`config.mk`:
```
export PLATFORM = ihp-sg13g2
export DESIGN_NAME = updown_counter
export DESIGN_NICKNAME = d
export VERILOG_FILES = /design/src/rtl/updown_counter.sv
export SDC_FILE = /design/constraint.sdc
export NUM_CORES = 1
export LEC_CHECK = 0
export BUFFER_PORTS_ARGS = -buffer_cell sg13g2_buf_2
export CAP_MARGIN = 20
export CELL_PAD_IN_SITES_DETAIL_PLACEMENT = 0
export CELL_PAD_IN_SITES_GLOBAL_PLACEMENT = 1
export CORE_AREA = 20 20 83 86
export DETAILED_ROUTE_END_ITERATION = 8
export DIE_AREA = 0 0 103 106
export GPL_ROUTABILITY_DRIVEN = 0
export PLACE_DENSITY_LB_ADDON = 0.2
export SYNTH_ARGS = -nofsm -noshare
export SYNTH_HDL_FRONTEND = slang
export SYNTH_SLANG_ARGS = --single-unit
```
`constraint.sdc`:
```
create_clock -name clk -period 1.1 [get_ports clk]
set_input_delay 0.22 -clock clk [delete_from_list [all_inputs] [get_ports clk]]
set_output_delay 0.22 -clock clk [all_outputs]
set_load 0.02 [all_outputs]
```
`src/rtl/updown_counter.sv`:
```
// Up/down modulo counter advanced by an asynchronous step input.
// step_in is synchronized and edge-detected; count, count_n and tc are all registered.
module updown_counter #(
  parameter int WIDTH    = 4,
  parameter int MAX      = 15,
  parameter bit SATURATE = 1'b0
) (
  input  logic             clk,
  input  logic             rst,
  input  logic             en,
  input  logic             dir,
  input  logic             load,
  input  logic [WIDTH-1:0] load_val,
  input  logic             step_in,
  output logic [WIDTH-1:0] count,
  output logic [WIDTH-1:0] count_n,
  output logic             tc
);

  localparam logic [WIDTH-1:0] MAX_V = WIDTH'(MAX);

  logic             s1_q, s2_q, s3_q;
  logic             step;
  logic [WIDTH-1:0] count_q, count_d;
  logic [WIDTH-1:0] count_n_q;
  logic             tc_q, tc_d;

  // s1 is the metastability stage; s2/s3 give a single-cycle rising-edge pulse.
  always_ff @(posedge clk or posedge rst) begin
    if (rst) begin
      s1_q <= 1'b0;
      s2_q <= 1'b0;
      s3_q <= 1'b0;
    end else begin
      s1_q <= step_in;
      s2_q <= s1_q;
      s3_q <= s2_q;
    end
  end

  assign step = s2_q & ~s3_q;

  always_comb begin
    count_d = count_q;
    tc_d    = 1'b0;
    if (load) begin
      count_d = (load_val > MAX_V) ? MAX_V : load_val;
    end else if (step && en) begin
      if (dir) begin
        if (count_q == MAX_V) begin
          tc_d = 1'b1;
          if (!SATURATE) count_d = '0;
        end else begin
          count_d = count_q + 1'b1;
        end
      end else begin
        if (count_q == '0) begin
          tc_d = 1'b1;
          if (!SATURATE) count_d = MAX_V;
        end else begin
          count_d = count_q - 1'b1;
        end
      end
    end
  end

  // count_n is registered from count_d so it never lags count.
  always_ff @(posedge clk or posedge rst) begin
    if (rst) begin
      count_q   <= '0;
      count_n_q <= '1;
      tc_q      <= 1'b0;
    end else begin
      count_q   <= count_d;
      count_n_q <= ~count_d;
      tc_q      <= tc_d;
    end
  end

  assign count   = count_q;
  assign count_n = count_n_q;
  assign tc      = tc_q;

endmodule

```
# After elaboration in Yosys (flattened, before gate mapping)
# Index checks and enable logic that the tools add are counted.
# word_totals
ff_bits,12
output_inout_bits,9
elab_cells,24
# classes
addsub,2
eq_ne,1
muxes,10
bitwise_logic,3
reduce_logical,2
# op_table
operator,count
$mux 4,5
$mux 1,5
$add 4x1->4 const B,1
$eq 4x4->1 const B,1
$logic_not 4->1,1
$not 4->4,1
$sub 4x1->4 const B,1
$and 1x1->1,1
$logic_and 1x1->1,1
$not 1->1,1

# Depth between registers and ports, before layout
# Gate-level depths: netlist (run 1).
# depth
word_depth,6
mapped_depth,4
depth_no_buf,4

# Worst setup path after synthesis (run 1)
# No wires, ideal clock.
# synth_timing
path_type,register to register
from,"register count_q[0], in the netlist count[0]"
to,"register count_q[3], in the netlist count[3]"
t_arrival_ns,0.737
t_required_ns,0.974
path_slack_ns,0.238
path_stages_with_launch,5
path_cell_list,dfrbpq_1 or4_1 a21oi_2 xnor2_1 o21ai_1
# synth_between
elab_chain_len,5
elab_cells_between_ends,9
# synth_rtl
element,line_no,source
start: declaration,24,"logic [WIDTH-1:0] count_q, count_d;"
start signal: assignment,74,count_q <= count_d;
$sub 4x1->4 (tied with other cells),61,count_d = count_q - 1'b1;
$mux 4 (on tied branches),"57, 50",
$mux 4 (*),49,if (dir) begin
$mux 4 (*),48,end else if (step && en) begin
$mux 4 (*),46,if (load) begin
net count_d[3],24,
# Mark *: on every way through the listed nets, which the timed path passes. The rest lies on a longest branch.

# Final worst setup path (run 1)
# layout_timing
from,register s2_q
to,"register count_n_q[2], in the netlist count_n[2]"
# layout_between
elab_chain_len,5
# layout_rtl
element,line_no,source
start: declaration,22,"logic s1_q, s2_q, s3_q;"
start signal: assignment,36,s2_q <= s1_q;
$and 1x1->1,41,assign step = s2_q & ~s3_q;
$logic_and 1x1->1,48,
$mux 4,48,
$mux 4,46,
net count_d[2],24,
$not 4->4,75,count_n_q <= ~count_d;
end signal: assignment,75,
end: declaration,25,logic [WIDTH-1:0] count_n_q;
# The timed path passes the listed nets, and every way through them passes these cells.

==> results of run 1 <==
## final cells by class
class / count / area share (%)
repair buffers: 21 / 17.0
flip-flops and latches: 12 / 53.4
inverters: 5 / 2.47
clock buffers: 3 / 2.47
multi-input cells: 23 / 24.7
## cells by family after synthesis
logic type      share of synthesized area, %
compound gates                          7.30
simple gates                            11.0
buf+inv                                 3.85
flops                                   65.7
mux                                     4.06
xor+xnor                                8.11
## cell usage in the layout, fill, tap and decap left out
cell | Yosys | final
xnor2_1 | 2 | 2
or4_1 | 1 | 1
xor2_1 | 3 | 3
mux2_1 | 2 | 2
nand2_1 | 3 | 3
nand3b_1 | 1 | 1
inv_1 | 5 | 5
buf_2 | 0 | 22
or3_1 | 1 | 1
o21ai_1 | 4 | 4
a21oi_2 | 2 | 2
nor2_1 | 1 | 1
buf_1 | 1 | 2
dfrbpq_1 | 12 | 12
nor3_1 | 1 | 1
nand4_1 | 1 | 1
nand3_1 | 1 | 1
## cell usage after synthesis (all sizes together)
| master | count | area (µm²) |
|---|---|---|
| nand2 | 3 | 21.8 |
| dfrbpq | 12 | 588 |
| mux2 | 2 | 36.3 |
| nand4 | 1 | 10.9 |
| inv | 5 | 27.2 |
| xor2 | 3 | 43.5 |
| nor2 | 1 | 7.26 |
| or4 | 1 | 14.5 |
| o21ai | 4 | 36.3 |
| nor3 | 1 | 9.07 |
| xnor2 | 2 | 29.0 |
| buf | 1 | 7.26 |
| a21oi | 2 | 29.0 |
| nand3b | 1 | 12.7 |
| nand3 | 1 | 9.07 |
| or3 | 1 | 12.7 |
## stage by stage
step           power [mW]  std cells
2_1_floorplan       0.702         41
3_3_place_gp        0.752         61
3_5_place_dp        0.752         61
4_1_cts             0.879         64
5_1_grt             0.901         64
6_report            0.870         64
## how the worst max path moves through the flow
| stage | slack [ns] | to | depth (start not counted) | from |
|---|---|---|---|---|
| floorplan | 0.24 | count[3] | 4 | count[0] |
| finish | 0.18 | count_n[2] | 4 | s2_q |
| detailed placement | 0.08 | count_n[2] | 5 | en |
| CTS | 0.14 | count_n[2] | 4 | s2_q |
| global route | 0.06 | count_n[2] | 4 | s2_q |
| global placement | 0.11 | count_n[2] | 5 | en |
## registers in the layout (all words and copies together), names as in the netlist
signal   cells
count        4
count_n      4
s1_q         1
s2_q         1
s3_q         1
tc           1
## power by group
| group | internal, mW | switching [mW] | total [mW] |
|---|---|---|---|
| combinational | 0.0473 | 0.0538 | 0.101 |
| clock | 0.0544 | 0.0769 | 0.131 |
| sequential | 0.621 | 0.0172 | 0.638 |
| total | 0.722 | 0.148 | 0.870 |
## metal layers
metal   vias up  track usage [%]
Metal1      191                -
Metal3        0             3.69
Metal5        -                0
Metal4        0                0
Metal2      135             5.43
==> flow_summary.json, run 1 <==
{
  "wl_metal2_um": 852,
  "syn_inst": 41,
  "rows": 16,
  "leakage_nw": 168,
  "min_to": "s1_q",
  "drv_fanout": 0,
  "cts.repair.resized": 0,
  "grt-ovfl-total": 0,
  "cts_hold_buf": 0,
  "max_slew_margin_pct": 89.2,
  "worstPathCellList": "nand3b_1, a21oi_2, xor2_1, mux2_1",
  "htreeDepth": 1,
  "route.metal4.wl_um": 0,
  "n_fill_cell": 272,
  "antenna_found_initial": 0,
  "num_io_pins": 19,
  "post-route-period-util_pct": 83.5,
  "synth.avg_cell_area_um2": 21.8,
  "setup.worst_path.class": "reg2reg",
  "multiInputGateArea_um2": 272,
  "seq_area_um2": 588,
  "wl_metal3_um": 703,
  "clkLatencyLatePin_ns": 0.16,
  "r2r_start": "s2_q",
  "finalHoldViolations": 0,
  "end_kind": "flop",
  "drive_gt1_share_pct": 37.5,
  "routed_via_density": 5.09,
  "nWellTaps": 0,
  "critPathBufInv": 0,
  "firstDrtPassIters": 2,
  "pwr_density_cell_nw_per_um2": 790,
  "worstHoldPathCells": 1,
  "critPathArrivalTime_ns": 0.96,
  "grt_pass1_vias": 379,
  "grt_usage_pct": 2.22,
  "syn_area_um2": 894,
  "synth_seq_cells": 12,
  "cpMaxStageDelayCell": "nand3b_1",
  "tightest_slew_ns": 0.270,
  "area_delta_synth_final_pct": 23.1,
  "fin_crit_ns": 0.919,
  "dpl-instance-area_um2": 1070,
  "vias": 326,
  "core-area_um2": 3770,
  "cts_buffers": 3,
  "cts_setup_buffers": 0,
  "die_h_um": 106,
  "fin_util_pct": 29.2,
  "place.port_buffers": 18,
  "final_nets": 76,
  "fp.dieW_um": 103,
  "rsz0062_at_grt": "no",
  "path_max_fanout": 5,
  "peakVddDrop_mv": 2.88,
  "setup_ws_ns": 0.181,
  "ant_nets": 0,
  "top_layer": "Metal3",
  "r2r_end": "count_n[2]",
  "r2r_cells": 4,
  "grt_max_degree": 9,
  "min_from": "step_in",
  "whs_ns": 0.139,
  "cts.clk_slew.worst_paths_ns": 0.06,
  "cts_max_path_buffers": 2,
  "drv_slew": 0,
  "design_area_um2": 1100,
  "max_freq_mhz": 1090,
  "worstSetupStartpointType": "flop",
  "status": "finished, final reports clean",
  "place_ws_ns": 0.0842,
  "drc": 0,
  "hold_class": "in2reg",
  "regToRegSetupSlack_ns": 0.18,
  "worstPathRequired_ns": 1.14,
  "die_area_um2": 10900,
  "syn-num-nets": 51,
  "drt-total-wl_um": 1560,
  "ys_warn_count": 1,
  "cpPeakStageDelay_ns": 0.25,
  "grt_pass1_wl_um": 2460,
  "cts.sinks": 12,
  "root_buffer": "buf_2",
  "setup_viol": 0,
  "fin_tns_setup_ns": 0,
  "cap_viol_max_count": 0,
  "wl_per_cell_um": 24.3,
  "cts_tree": "done",
  "num_antenna_cells": 0,
  "clock_skew_ns": 0.00231,
  "hpwlAfterDp_um": 1290,
  "ys_seq_area_share_pct": 65.7,
  "synth.distinct_cells": 16,
  "worst_path_dominant_cell_family": "simple AND/OR/NAND/NOR gates",
  "start_util_pct": 23.7,
  "first_iter_violations": 10
}
Note: power is estimated with default switching activity, not from simulation.
==> run 2, diff against run 1 <==
--- a/config.mk
+++ b/config.mk
@@ -5,6 +5,7 @@
 export SDC_FILE = /design/constraint.sdc
 export NUM_CORES = 1
 export LEC_CHECK = 0
+export ABC_AREA = 1
 export BUFFER_PORTS_ARGS = -buffer_cell sg13g2_buf_2
 export CAP_MARGIN = 20
 export CELL_PAD_IN_SITES_DETAIL_PLACEMENT = 0
==> constraint.sdc (replaced) <==
create_clock -name clk -period 0.9 [get_ports clk]
set_input_delay 0.18 -clock clk [delete_from_list [all_inputs] [get_ports clk]]
set_output_delay 0.18 -clock clk [all_outputs]
set_load 0.02 [all_outputs]
==> run 2 against run 1 <==
Die area is the same; total power rose by 23%; largest cell class unchanged; hold slack got worse by 0.041 ns; via count grew 19%; clock skew increased by 0.0014 ns; critical endpoint is now count_n[1]; highest routed layer is now Metal4; wire length rose by 7.1%; fmax rose by 16%; combinational power up 33%; setup slack worse by 0.070 ns.
==> flow_summary.json, run 2 <==
{
  "status": "finished, final reports clean",
  "power_mw": 1.07,
  "synth-compound-area-share_pct": 3.38,
  "end_kind": "flop",
  "r2r_end": "count_n[1]",
  "htreeDepth": 1,
  "fin_tns_setup_ns": 0,
  "rsz0062_at_grt": "no",
  "drt-total-wl_um": 1670,
  "path_max_fanout": 7,
  "syn_area_um2": 967,
  "worstPathCellList": "nand2_2, nor2_2, nor2b_2, a21oi_1, a21oi_2",
  "ys_warn_count": 1,
  "place.port_buffers": 18,
  "post-route-period-util_pct": 87.7,
  "critPathArrivalTime_ns": 0.84,
  "cap_viol_max_count": 0,
  "r2r_start": "s2_q",
  "synth.avg_cell_area_um2": 16.4,
  "fp.dieW_um": 103,
  "area_delta_synth_final_pct": 24.0,
  "hold_class": "in2reg",
  "critPathLaunch": "s2_q",
  "cts.clk_slew.worst_paths_ns": 0.06,
  "cts_tree": "done",
  "wl_per_cell_um": 20.1,
  "drive_gt1_share_pct": 36.1,
  "grt_max_degree": 9,
  "routed_via_density": 4.69,
  "yosysMostFrequentCell": "nand2_1",
  "wl_metal3_um": 769,
  "min_to": "s1_q",
  "pwr_density_cell_nw_per_um2": 894,
  "core-area_um2": 3770,
  "rows": 16,
  "worstPathRequired_ns": 0.95,
  "ys_seq_area_share_pct": 60.8,
  "worst_path_dominant_cell_family": "simple AND/OR/NAND/NOR gates",
  "first_iter_violations": 14,
  "mostFrequentLayoutCells": "buf_2, nand2_1, inv_1, dfrbpq_1",
  "fin_crit_ns": 0.789,
  "dp.cells": 78,
  "synth_ff_type": "dfrbpq_1",
  "synth_top_area_share_pct": 60.8,
  "root_buffer": "buf_2",
  "firstDrtPassIters": 2,
  "setup_viol": 0,
  "n_fill_cell": 265,
  "vias": 389,
  "finalHoldViolations": 0,
  "syn_inst": 59,
  "syn-num-nets": 69,
  "r2r_cells": 5,
  "grt_pass1_wl_um": 2560,
  "drv_slew": 0,
  "cpMaxStageDelayCell": "dfrbpq_1",
  "wl_metal2_um": 890,
  "max_freq_mhz": 1270,
  "antenna_found_initial": 0,
  "synthTopCellsByCount": "nand2_1, dfrbpq_1, inv_1",
  "cpPeakStageDelay_ns": 0.20,
  "final_nets": 95,
  "worstHoldPathCells": 1,
  "yosys.area_share.simple_pct": 28.7,
  "setup.worst_path.class": "reg2reg",
  "regToRegSetupSlack_ns": 0.11,
  "grt_usage_pct": 2.29,
  "synth_top_area_cell": "dfrbpq_1",
  "critPathBufInv": 0,
  "leakage_nw": 164,
  "peakVddDrop_mv": 6.33,
  "synth_area_leaders": "dfrbpq_1, nand2_1, inv_1",
  "synth_mux_area_share_pct": 0,
  "cts_buffers": 3,
  "seq_area_um2": 591,
  "num_io_pins": 19,
  "synth_seq_cells": 12,
  "grt-ovfl-total": 0,
  "min_from": "step_in",
  "start_util_pct": 25.6,
  "ant_nets": 0,
  "worstSetupStartpointType": "flop",
  "final_common_cell": "buf_2",
  "cts.sinks": 12,
  "grt_pass1_vias": 409,
  "route.metal4.wl_um": 7,
  "synth_comb_area_leader": "simple AND/OR/NAND/NOR gates",
  "max_slew_margin_pct": 94.1,
  "tightest_slew_ns": 0.147,
  "synth_xor_area_share_pct": 1.50,
  "clkLatencyLatePin_ns": 0.16,
  "fin_cells": 83,
  "multiInputGateArea_um2": 325,
  "die_h_um": 106,
  "cts_max_path_buffers": 2,
  "drc": 0,
  "nWellTaps": 0,
  "die_area_um2": 10900,
  "num_antenna_cells": 0,
  "drv_fanout": 0,
  "hpwlAfterDp_um": 1360,
  "clock_skew_ns": 0.00371,
  "synth.distinct_cells": 13,
  "whs_ns": 0.0980
}
[run 2: power breakdown]
group          switching [mW]  internal [mW]  total, mW
sequential             0.0166          0.753      0.770
clock                   0.102         0.0667      0.169
combinational          0.0757         0.0588      0.134
total                   0.194          0.878       1.07
[run 2: per-stage QoR]
| step | cell area, µm² | setup WS, ns | util (%) |
|---|---|---|---|
| finish | 1200 | 0.111 | 31.8 |
| global route | 1200 | 0.00466 | 31.8 |
| CTS | 1180 | 0.0602 | 31.3 |
| detailed placement | 1150 | 0.0561 | 30.6 |
| global placement | 1150 | 0.0525 | 30.6 |
| floorplan | 967 | 0.115 | - |
[run 2: final cells by class]
type | instances | area share [%]
Sequential cell | 12 | 49.3
Multi-Input combinational cell | 37 | 27.1
Timing Repair Buffer | 21 | 16.8
Inverter | 10 | 4.54
Clock buffer | 3 | 2.27
[run 2: cell families (layout without fill, tap and decap cells)]
group | after synthesis | after routing
DFF | 12 | 12
and+or+nand+nor | 33 | 33
xor gates and xnor gates | 1 | 1
AOI/OAI and AO/OA | 3 | 3
buffers and inverters | 10 | 34
[run 2: routing by layer]
| metal | vias up | share of wire, % | global-route usage (%) |
|---|---|---|---|
| Metal5 | - | 0 | 0 |
| Metal4 | 0 | 0.42 | 0 |
| Metal3 | 2 | 46 | 3.75 |
| Metal2 | 151 | 53 | 5.70 |
| Metal1 | 236 | - | - |
[run 2: how the worst max path moves through the flow]
stage	endpoint	slack, ns	cells past startpoint
after floorplan	count[3]	0.11	8
final	count_n[1]	0.11	5
after global placement	count_n[1]	0.05	6
after CTS	count[3]	0.06	8
after detailed placement	count_n[1]	0.06	6
after global routing	count_n[3]	0.005	8
[run 2: what timing repair did]
action,4_1_cts,5_1_grt
setup buffers,0,2
endpoints found under the setup margin,0,4
hold buffers,0,0
resized for setup,0,2
==> run 3, diff against run 2 <==
==> constraint.sdc (replaced) <==
create_clock -name clk -period 0.8 [get_ports clk]
set_input_delay 0.16 -clock clk [delete_from_list [all_inputs] [get_ports clk]]
set_output_delay 0.16 -clock clk [all_outputs]
set_load 0.02 [all_outputs]
==> run 3 against run 2 <==
Global-route usage increased by 0.25 points; first-iteration DRC count decreased by 21%; via count grew 14%; critical path depth is the same; non-clock buffer count is 8 higher; setup slack got worse by 0.10 ns; clock skew increased by 0.0019 ns; total power is 16% higher; clock-buffer cell count is the same; fmax down 0.62%; clock power grew 16%; design area rose by 8.2%; critical path type unchanged; critical endpoint unchanged; largest power group unchanged.
==> flow_summary.json, run 3 (synthesis results as in run 2) <==
{
  "drv_fanout": 0,
  "peakVddDrop_mv": 7.57,
  "worstPathCellList": "nand2_2, nor2_2, nor2b_2, a21oi_2, a21oi_2",
  "worstSetupStartpointType": "flop",
  "antenna_found_initial": 0,
  "grt_max_degree": 8,
  "core-area_um2": 3770,
  "cts_buffers": 3,
  "path_max_fanout": 7,
  "final_nets": 103,
  "min_to": "s1_q",
  "setup_ws_ns": 0.00619,
  "max_freq_mhz": 1260,
  "setup.worst_path.class": "reg2reg",
  "first_iter_violations": 11,
  "mostFrequentLayoutCells": "buf_2, nand2_2",
  "fp.dieW_um": 103,
  "place_ws_ns": -0.0271,
  "grt_pass1_vias": 471,
  "r2r_start": "s2_q",
  "fin_util_pct": 34.4,
  "cts.sinks": 12,
  "regToRegSetupSlack_ns": 0.006,
  "setup_viol": 0,
  "area_delta_synth_final_pct": 34.1,
  "num_io_pins": 19,
  "clock_skew_ns": 0.00558,
  "drive_gt1_share_pct": 46.2,
  "worstPathRequired_ns": 0.85,
  "rsz0062_at_grt": "yes",
  "final_common_cell": "buf_2",
  "drc": 0,
  "place.port_buffers": 18,
  "htreeDepth": 1,
  "grt-ovfl-total": 0,
  "cts_tree": "done",
  "fin_tns_setup_ns": 0,
  "die_h_um": 106,
  "r2r_cells": 5,
  "worstHoldPathCells": 1,
  "finalHoldViolations": 0,
  "cpPeakStageDelay_ns": 0.20,
  "cp_common_cell": "a21oi_2",
  "ant_nets": 0,
  "drt-total-wl_um": 1840,
  "rows": 16,
  "die_area_um2": 10900,
  "num_antenna_cells": 0,
  "hpwlAfterDp_um": 1460,
  "n_fill_cell": 260,
  "cpMaxStageDelayCell": "dfrbpq_2",
  "clkLatencyLatePin_ns": 0.17,
  "tightest_slew_ns": 0.141,
  "min_from": "step_in",
  "root_buffer": "buf_2",
  "end_kind": "flop",
  "fin_crit_ns": 0.794,
  "wl_per_cell_um": 20.2,
  "firstDrtPassIters": 2,
  "hold_class": "in2reg",
  "pwr_density_cell_nw_per_um2": 957,
  "leakage_nw": 159,
  "start_util_pct": 25.6,
  "grt_pass1_wl_um": 2890,
  "cts.clk_slew.worst_paths_ns": 0.06,
  "critPathArrivalTime_ns": 0.84,
  "routed_via_density": 4.88,
  "cts_max_path_buffers": 2,
  "cts_hold_buf": 0,
  "r2r_end": "count_n[1]",
  "drv_slew": 0,
  "status": "finished, final reports clean",
  "max_slew_margin_pct": 94.4,
  "grt_usage_pct": 2.54,
  "cap_viol_max_count": 0,
  "nWellTaps": 0,
  "vias": 444,
  "post-route-period-util_pct": 99.2
}
-- run 3: cell count changes in the layout (fill, tap and decap cells not counted), sizes merged --
| cell | previous run | this run |
|---|---|---|
| buf | 24 | 32 |
-- run 3: how the worst max path moves through the flow --
stage / from / to / slack (ns) / cells after the start
floorplan: count[0] / count[3] / 0.01 / 8
global placement: en / count[1] / -0.02 / 6
detailed placement: en / count[1] / -0.03 / 6
CTS: s2_q / count[1] / -0.007 / 5
global route: s2_q / count_n[2] / -0.07 / 6
finish: s2_q / count_n[1] / 0.006 / 5
-- run 3: stage by stage --
step                      hold WS, ns  cell area [µm²]  instances  total power, mW
after floorplan                 0.184              967         59            0.958
after global placement          0.187             1180         84             1.03
after detailed placement        0.189             1180         84             1.03
after CTS                      0.0677             1230         90             1.23
after global routing           0.0548             1300         91             1.30
final                          0.0754             1300         91             1.24
-- run 3: what timing repair did --
item	4_1_cts	5_1_grt
pin swaps	1	10
gates resized for setup	0	15
endpoints found under the setup margin	2	12
cloned	0	0
setup buffers	3	2
-- run 3: critical path, delay by kind of cell, from the launching register on --
family	cells	cell delay [ns]
flip-flops	1	0.20
AND/OR/NAND/NOR	3	0.34
AO/OA/AOI/OAI	2	0.14
-- run 3: layout make-up --
| class | count | area (µm²) | share of cell area, % |
|---|---|---|---|
| inverter | 10 | 56.2 | 4.34 |
| clock buffer | 3 | 27.2 | 2.10 |
| multi-input combinational | 37 | 359 | 27.7 |
| sequential | 12 | 593 | 45.7 |
| timing repair buffer | 29 | 261 | 20.1 |
-- run 3: routing by layer --
| layer | wire, µm | GRT usage, % | share of wire (%) |
|---|---|---|---|
| Metal2 | 958 | 6.16 | 52 |
| Metal3 | 882 | 4.28 | 48 |
| Metal5 | 0 | 0 | 0 |
| Metal4 | 0 | 0 | 0 |
-- run 3: power by group --
group | total [mW] | switching, mW | internal [mW]
Sequential | 0.864 | 0.0169 | 0.847
Clock | 0.196 | 0.120 | 0.0752
Combinational | 0.182 | 0.101 | 0.0814
